## src/rtl/bus_master_ctrl_n.sv

```systemverilog
// Bus-master control path: one register-to-register transfer per command over a
// selectable arbitrated bus, with grant timeout, grant-loss abort and error reporting.
module bus_master_ctrl_n #(
   parameter int REG_AW  = 2,
   parameter int NUM_BUS = 2,
   parameter int BSEL_W  = 3,
   parameter int TIMEOUT = 15
) (
   input  logic                clk,
   input  logic                rst,
   input  logic                start,
   input  logic                mode,
   input  logic [REG_AW-1:0]   src_sel,
   input  logic [REG_AW-1:0]   dst_sel,
   input  logic [BSEL_W-1:0]   bus_sel,
   input  logic [NUM_BUS-1:0]  grant,
   output logic [NUM_BUS-1:0]  busreq,
   output logic                read_write,
   output logic                rw,
   output logic                rwA,
   output logic [REG_AW-1:0]   sr,
   output logic [REG_AW-1:0]   dr,
   output logic [REG_AW-1:0]   srA,
   output logic                dr_we,
   output logic                busy,
   output logic                done,
   output logic [1:0]          err
);

   localparam int CNT_W = $clog2(TIMEOUT + 1);

   typedef enum logic [2:0] {
      S_IDLE, S_REQ, S_RD, S_WR, S_ABORT, S_DONE
   } state_t;

   state_t              state_reg, state_next;
   logic                mode_reg;
   logic [REG_AW-1:0]   src_reg, dst_reg;
   logic [BSEL_W-1:0]   bus_reg;
   logic [CNT_W-1:0]    cnt_reg;
   logic [1:0]          err_reg;

   logic [NUM_BUS-1:0]  bus_onehot;
   logic                grant_hit, bus_ok, timeout_hit;

   // One-hot view of the latched bus index; drives both busreq and grant selection.
   genvar gi;
   generate
      for (gi = 0; gi < NUM_BUS; gi++) begin : g_onehot
         assign bus_onehot[gi] = (bus_reg == BSEL_W'(gi));
      end
   endgenerate

   assign grant_hit   = |(grant & bus_onehot);
   assign bus_ok      = (32'(bus_sel) < 32'(NUM_BUS));
   assign timeout_hit = (cnt_reg == CNT_W'(TIMEOUT - 1));

   always_ff @(posedge clk or posedge rst) begin
      if (rst) state_reg <= S_IDLE;
      else     state_reg <= state_next;
   end

   always_comb begin
      state_next = state_reg;
      case (state_reg)
         S_IDLE:  if (start && bus_ok) state_next = S_REQ;
         S_REQ: begin
            if (grant_hit)        state_next = S_RD;
            else if (timeout_hit) state_next = S_IDLE;
         end
         S_RD: begin
            if (!grant_hit)    state_next = S_ABORT;
            else if (mode_reg) state_next = S_DONE;
            else               state_next = S_WR;
         end
         S_WR:    state_next = grant_hit ? S_DONE : S_ABORT;
         S_ABORT: state_next = S_IDLE;
         S_DONE:  state_next = S_IDLE;
         default: state_next = S_IDLE;
      endcase
   end

   // Command latch, wait counter and sticky error code.
   always_ff @(posedge clk or posedge rst) begin
      if (rst) begin
         mode_reg <= 1'b0;
         src_reg  <= '0;
         dst_reg  <= '0;
         bus_reg  <= '0;
         cnt_reg  <= '0;
         err_reg  <= 2'b00;
      end else begin
         case (state_reg)
            S_IDLE: begin
               if (start) begin
                  if (bus_ok) begin
                     mode_reg <= mode;
                     src_reg  <= src_sel;
                     dst_reg  <= dst_sel;
                     bus_reg  <= bus_sel;
                     cnt_reg  <= '0;
                     err_reg  <= 2'b00;
                  end else begin
                     err_reg  <= 2'b11;
                  end
               end
            end
            S_REQ: begin
               if (!grant_hit) begin
                  if (timeout_hit)      err_reg <= 2'b01;
                  else if (cnt_reg != '1) cnt_reg <= cnt_reg + 1'b1;
               end
            end
            S_RD, S_WR: if (!grant_hit) err_reg <= 2'b10;
            default: ;
         endcase
      end
   end

   always_comb begin
      busreq     = '0;
      read_write = 1'b0;
      rw         = 1'b0;
      rwA        = 1'b0;
      sr         = '0;
      dr         = '0;
      srA        = '0;
      dr_we      = 1'b0;
      done       = 1'b0;
      busy       = (state_reg != S_IDLE);
      err        = err_reg;
      case (state_reg)
         S_REQ: begin
            busreq     = bus_onehot;
            read_write = 1'b1;
         end
         S_RD: begin
            busreq     = bus_onehot;
            read_write = 1'b1;
            rw         = 1'b1;
            sr         = src_reg;
            if (mode_reg) begin
               rwA = 1'b1;
               srA = src_reg;
            end
         end
         S_WR: begin
            busreq = bus_onehot;
            dr     = dst_reg;
            dr_we  = 1'b1;
         end
         S_DONE:  done = 1'b1;
         default: ;
      endcase
   end

endmodule
```

## config.mk

```make
export PLATFORM = asap7
export DESIGN_NAME = bus_master_ctrl_n
export DESIGN_NICKNAME = d
export VERILOG_FILES = /design/src/rtl/bus_master_ctrl_n.sv
export SDC_FILE = /design/constraint.sdc
export NUM_CORES = 1
export LEC_CHECK = 0
export ABC_AREA = 1
export BUFFER_PORTS_ARGS = -buffer_cell BUFx2_ASAP7_75t_R
export CAP_MARGIN = 10
export CORE_MARGIN = 1
export CORE_UTILIZATION = 41
export CORNER = BC
export DETAILED_ROUTE_END_ITERATION = 6
export PLACE_DENSITY = 0.74
export SYNTH_ARGS = -nofsm -noshare
export SYNTH_HDL_FRONTEND = slang
export SYNTH_SLANG_ARGS = --single-unit
```

## constraint.sdc

```tcl
# times in ps, capacitances in fF
create_clock -name clk -period 500 [get_ports clk]
set_input_delay 75 -clock clk [delete_from_list [all_inputs] [get_ports clk]]
set_output_delay 75 -clock clk [all_outputs]
set_load 5 [all_outputs]
```

==> out/results.ini, run 1 <==
[grt]
m3_usage_pct=10.65
grt_pass1_vias=1252
grt_pass1_wl_um=554
grt_usage_pct=5.751
busiest_layer=M2
globalRoutem2Util_pct=12.51
grt_use_m4_pct=2.192
grt_max_degree=18
grt_overflow_total=0

[pwr]
vdd_drop_max_v=0.004215
power_mw=0.4049
powerDensity_nw_per_um2=18710
p_leak_nw=10.48

[setup_path]
endpoint_kind=primary output
cp_num_cells=5
reg2reg_depth=6
rr_startpoint=state_reg[0]$_DFFE_PP0P_
critPathKind=flip-flop to primary output
critPathLaunchType=flip-flop
path_buf_inv=2
critical_path.endpoint=busreq[1]
r2r_slack_ps=270
critPathSlowestCell=DFFASRHQNx1
crit_arrival_ps=224
cpPeakStageDelay_ps=70
required_ps=425
cp_cell_sequence=NOR2x1, INVx1, NAND2x1, AND4x1, BUFx2
cp_max_fo=11
crit_start=state_reg[0]$_DFFE_PP0P_
timing.rr.end=cnt_reg[2]$_DFFE_PP0P_
crit_family=simple AND/OR/NAND/NOR gates

[sta]
rsz0062_at_grt=false
hold_viol_final=0
worst_pin_slew_ps=104.7
slew_headroom_pct=67.29
hold_ws_ps=46.63
finalSetupViolations=0
skew_ps=2.172
fin_crit_ps=299.4
finalCritPeriodShare_pct=59.88
slew_viol_final=0
tns_ps=0
fmax_mhz=3340

[synthesis]
ys_seq_elements=17
ys_seq_area_share_pct=36.62
syn_area_um2=17.60
yosys_warnings=1
syn_inst=141
avgSynthCellArea_um2=0.1248
ys_types=25

[route]
routed_wl_um=329
wl_m4_um=29
drt-m2-wl_um=129
via_count=1285
wire_per_inst_um=1.418
drc=0
dr.pass1.iters=2
first_iter_violations=15
antenna_left=0
vias_per_cell=5.539
dr_wl_m3_um=154

[floorplan]
die_area_um2=73.12
io_pins=29
start_util_pct=43.73
die_x_um=8.551
core_area_um2=40.24
num_rows=23
die_h_um=8.551

[clocking]
cts-resized-gates=0
cts_buffer_depth=2
cts_tree=done
hold_buffers=0
tritoncts.num_buffers=3
cts-root-buf=BUFx2
htree_levels=1
clk_pin_slew_ps=22
cts_setup_buffers=0
cts_sinks=17
clock_latency_ps=33

[place]
gp_congestion=0.4820
hpwl_um=274
port_buffers=28
dp_cells=228

[finish]
largest_reg_flops=4
fin_nets=200
fillers=215
antenna_cells=0
layoutNonFillerInstCount=232
drive_gt1_share_pct=28.49
area_growth_pct=22.95

[flow_run]
maxCapViolations=0

[run_status]
status=complete, no violations

[worst_hold_path]
hp-class=flip-flop to flip-flop

[report_power, final]
part,internal (mW),switching (mW)
Sequential,0.0837,0.0239
Combinational,0.0943,0.176
Clock,0.0107,0.0162
[metrics by stage]
step           utilization (%)  area, um^2  setup slack, ps
6_report                 53.77       21.64            200.6
5_1_grt                  53.77       21.64            191.9
4_1_cts                  53.77       21.64            199.9
3_5_place_dp             53.04       21.35            238.9
3_3_place_gp             53.04       21.35            240.2
2_1_floorplan                -       18.30            270.1
[per-layer routing]
layer	vias up	share of wire, %
M7	-	0
M6	0	0
M5	0	4.9
M4	16	8.8
M3	60	47
M2	695	39
M1	514	-
[logic make-up (layout without fill, tap and decap cells)]
family | Yosys count | after routing | share of synthesized area, %
AOI/OAI and AO/OA | 27 | 27 | 16.74
buffers and inverters | 32 | 61 | 9.776
DFF | 17 | 17 | 36.62
other | 1 | 17 | 0.2486
and+or+nand+nor | 64 | 64 | 36.62
[worst register-to-register path: cells and delay by family, from the launching register on]
family | cells | stage delay [ps]
simple gates | 6 | 150
flops | 1 | 70
[worst min path at each step]
stage,startpoint,to,slack (ps),cells after the start
after floorplan,bus_reg[1]$_DFFE_PP0P_,bus_reg[1]$_DFFE_PP0P_,45,1
after global placement,err[1]$_DFFE_PP0P_,err[1]$_DFFE_PP0P_,45,3
after detailed placement,err[0]$_DFFE_PP0P_,err[0]$_DFFE_PP0P_,46,3
after CTS,err[0]$_DFFE_PP0P_,err[0]$_DFFE_PP0P_,47,3
after global routing,err[0]$_DFFE_PP0P_,err[0]$_DFFE_PP0P_,48,3
final,err[0]$_DFFE_PP0P_,err[0]$_DFFE_PP0P_,47,3
[Yosys cell counts]
| library cell | n | share of area, % |
|---|---|---|
| OA21x2 | 2 | 1.2 |
| BUFx2 | 1 | 0.41 |
| AOI21x1 | 8 | 5.3 |
| NAND2x2 | 5 | 4.1 |
| AO21x1 | 8 | 4.0 |
| AND3x1 | 18 | 8.9 |
| INVx5 | 1 | 0.58 |
| AND4x1 | 1 | 0.58 |
| TIEHIx1 | 1 | 0.25 |
| BUFx6f | 1 | 0.83 |
| BUFx4f | 1 | 0.66 |
| OAI21x1 | 7 | 4.6 |
| NAND2x1 | 11 | 5.5 |
| NOR2x2 | 1 | 0.83 |
| NOR3x1 | 2 | 1.8 |
| INVx1 | 24 | 6.0 |
| DFFASRHQNx1 | 17 | 37 |
| AOI22x1 | 1 | 0.83 |
| OA22x2 | 1 | 0.83 |
| NOR2x1 | 18 | 8.9 |
| NAND3x2 | 1 | 1.7 |
| AND2x2 | 5 | 2.5 |
| AND2x4 | 1 | 0.83 |
| NAND3x1 | 1 | 0.91 |
| INVx2 | 4 | 1.3 |
[cells in the final DEF, fill, tap and decap left out]
cell type	Yosys	layout
AND3x1	18	18
NAND3x2	1	1
OA22x2	1	1
NAND2x2	5	5
INVx1	24	24
AOI21x1	8	8
AND4x1	1	1
OA21x2	2	2
OAI21x1	7	7
TIEHIx1	1	17
AND2x2	5	5
AO21x1	8	8
NAND3x1	1	1
INVx5	1	1
BUFx2	1	32
NOR3x1	2	2
NOR2x1	18	18
INVx2	4	4
NAND2x1	11	11
AOI22x1	1	1
NOR2x2	1	1
DFFASRHQNx1	17	17
AND2x4	1	1
[layout make-up]
class                           instances  area [um^2]  area share [%]
Tap cell                               46        1.341           6.199
Multi-Input combinational cell         91        9.390           43.40
Tie cell                               17       0.7436           3.437
Inverter                               29        1.385           6.402
Timing Repair Buffer                   28        2.041           9.434
Clock buffer                            4       0.2916           1.348
Sequential cell                        17        6.444           29.78
Note: power is estimated with default switching activity, not from simulation.
==> inputs of run 2 (changes only) <==
Clock period 500 ps to 288 ps, I/O delays scaled along.
==> run 2 against run 1 <==
- design area rose by 0.47%
- cell count up 0.43%
- register-to-register slack worse by 210 ps
- utilization is 0.25 points higher
- die area unchanged
- count of clock-buffer cells in the layout down 1
- non-clock buffer count is 1 higher
==> out/results.ini, run 2 (synthesized netlist as in run 1, its figures left out) <==
[run_status]
status=complete, no violations

[setup_path]
critPathKind=flip-flop to primary output
cp_cell_sequence=NAND2x2, NOR2x1, INVx1, NAND2x1, AND2x2, BUFx2
cpPeakStageDelay_ps=59
cp_max_fo=11
endpoint_kind=primary output
crit_arrival_ps=218
crit_family=simple AND/OR/NAND/NOR gates
critPathLaunchType=flip-flop
required_ps=245
critPathSlowestCell=DFFASRHQNx1
path_buf_inv=2

[sta]
tns_ps=0
slew_headroom_pct=67.04
worst_pin_slew_ps=105.5
finalSetupViolations=0
slew_viol_final=0
hold_viol_final=0
fin_ws_ps=26.75
finalCritPeriodShare_pct=90.71
fin_crit_ps=261.2
rsz0062_at_grt=false
fmax_mhz=3828
skew_ps=2.743
hold_ws_ps=27.46

[route]
wire_per_inst_um=1.429
drc=0
first_iter_violations=24
dr.pass1.iters=2
routed_wl_um=333
vias_per_cell=5.597
via_count=1304
antenna_left=0

[finish]
fillers=225
layout_commonest_cell=BUFx2
final_area_um2=21.74
largest_reg_flops=4
drive_gt1_share_pct=28.88
final_cell_mix=BUFx2 (31), INVx1 (24), NOR2x1 (18), AND3x1 (18)
postLayoutCoreUtil_pct=54.02
layoutNonFillerInstCount=233
area_growth_pct=23.53
fin_nets=201
antenna_cells=0

[place]
hpwl_um=276.5
dp_cells=229
pre_cts_ws_ps=68.11
gp_congestion=0.4891
place_area_um2=21.43
port_buffers=28

[grt]
grt_usage_pct=5.810
grt_pass1_vias=1257
grt_pass1_wl_um=563
grt_max_degree=18
grt_overflow_total=0

[clocking]
tritoncts.num_buffers=3
clk_pin_slew_ps=25
htree_levels=1
hold_buffers=0
clock_latency_ps=34
cts_tree=done
cts-root-buf=BUFx2
cts-resized-gates=0
cts_sinks=17
cts_buffer_depth=2
cts_setup_buffers=0

[pwr]
powerDensity_nw_per_um2=32570
vdd_drop_max_v=0.006729
power_mw=0.7080
p_leak_nw=10.59

[floorplan]
die_x_um=8.551
core_area_um2=40.24
die_area_um2=73.12
die_h_um=8.551
io_pins=29
start_util_pct=43.73
num_rows=23

[worst_hold_path]
hp-class=primary input to flip-flop

[flow_run]
maxCapViolations=0

-- run 2: cell count changes in the layout (fill, tap and decap cells not counted) --
cell   previous run  this run
INVx4             0         1
BUFx2            32        31
BUFx3             0         1
-- run 2: power breakdown --
group          switching [mW]  internal, mW  total, mW
Clock                  0.0322        0.0165     0.0486
Combinational           0.315         0.166      0.481
Sequential             0.0333         0.145      0.179
Total                   0.380         0.328      0.708
-- run 2: worst register-to-register path, stage delays in order, from the launching register on --
cell	delay (ps)
DFFASRHQNx1	59
NAND2x2	21
NOR2x1	35
NAND2x1	33
NAND2x2	21
NAND3x2	22
NOR2x1	13
NOR2x1	9
-- run 2: metal layers --
metal  vias up  global-route usage, %  wire, um
M7           -                      0         0
M3          60                  11.41       159
M2         712                  12.92       136
M4          16                  1.808        21
M5           0                  2.176        15
M1         516                      -         -
M6           0                      0         0
-- run 2: worst paths after layout --
check	start	to	slack [ps]	depth (start not counted)
worst max-delay path	state_reg[2]$_DFFE_PP0P_	busreq[0]	27	6
worst max register to register	state_reg[2]$_DFFE_PP0P_	cnt_reg[3]$_DFFE_PP0P_	62	7
min in group asynchronous	rst	cnt_reg[1]$_DFFE_PP0P_	30	2
worst min-delay path	src_sel[1]	src_reg[1]$_DFFE_PP0P_	27	3
worst min register to register	err[0]$_DFFE_PP0P_	err[0]$_DFFE_PP0P_	46	3
max in group asynchronous	rst	bus_reg[1]$_DFFE_PP0P_	240	2
-- run 2: area by class of cell --
cell class / instances / area (um^2) / share of cell area, %
clock buffers: 3 / 0.2187 / 1.006
clock inverters: 1 / 0.08748 / 0.4024
inverters: 29 / 1.385 / 6.372
multi-input cells: 91 / 9.390 / 43.19
flip-flops and latches: 17 / 6.444 / 29.64
well taps: 46 / 1.341 / 6.170
tie cells: 17 / 0.7436 / 3.421
repair buffers: 29 / 2.129 / 9.792
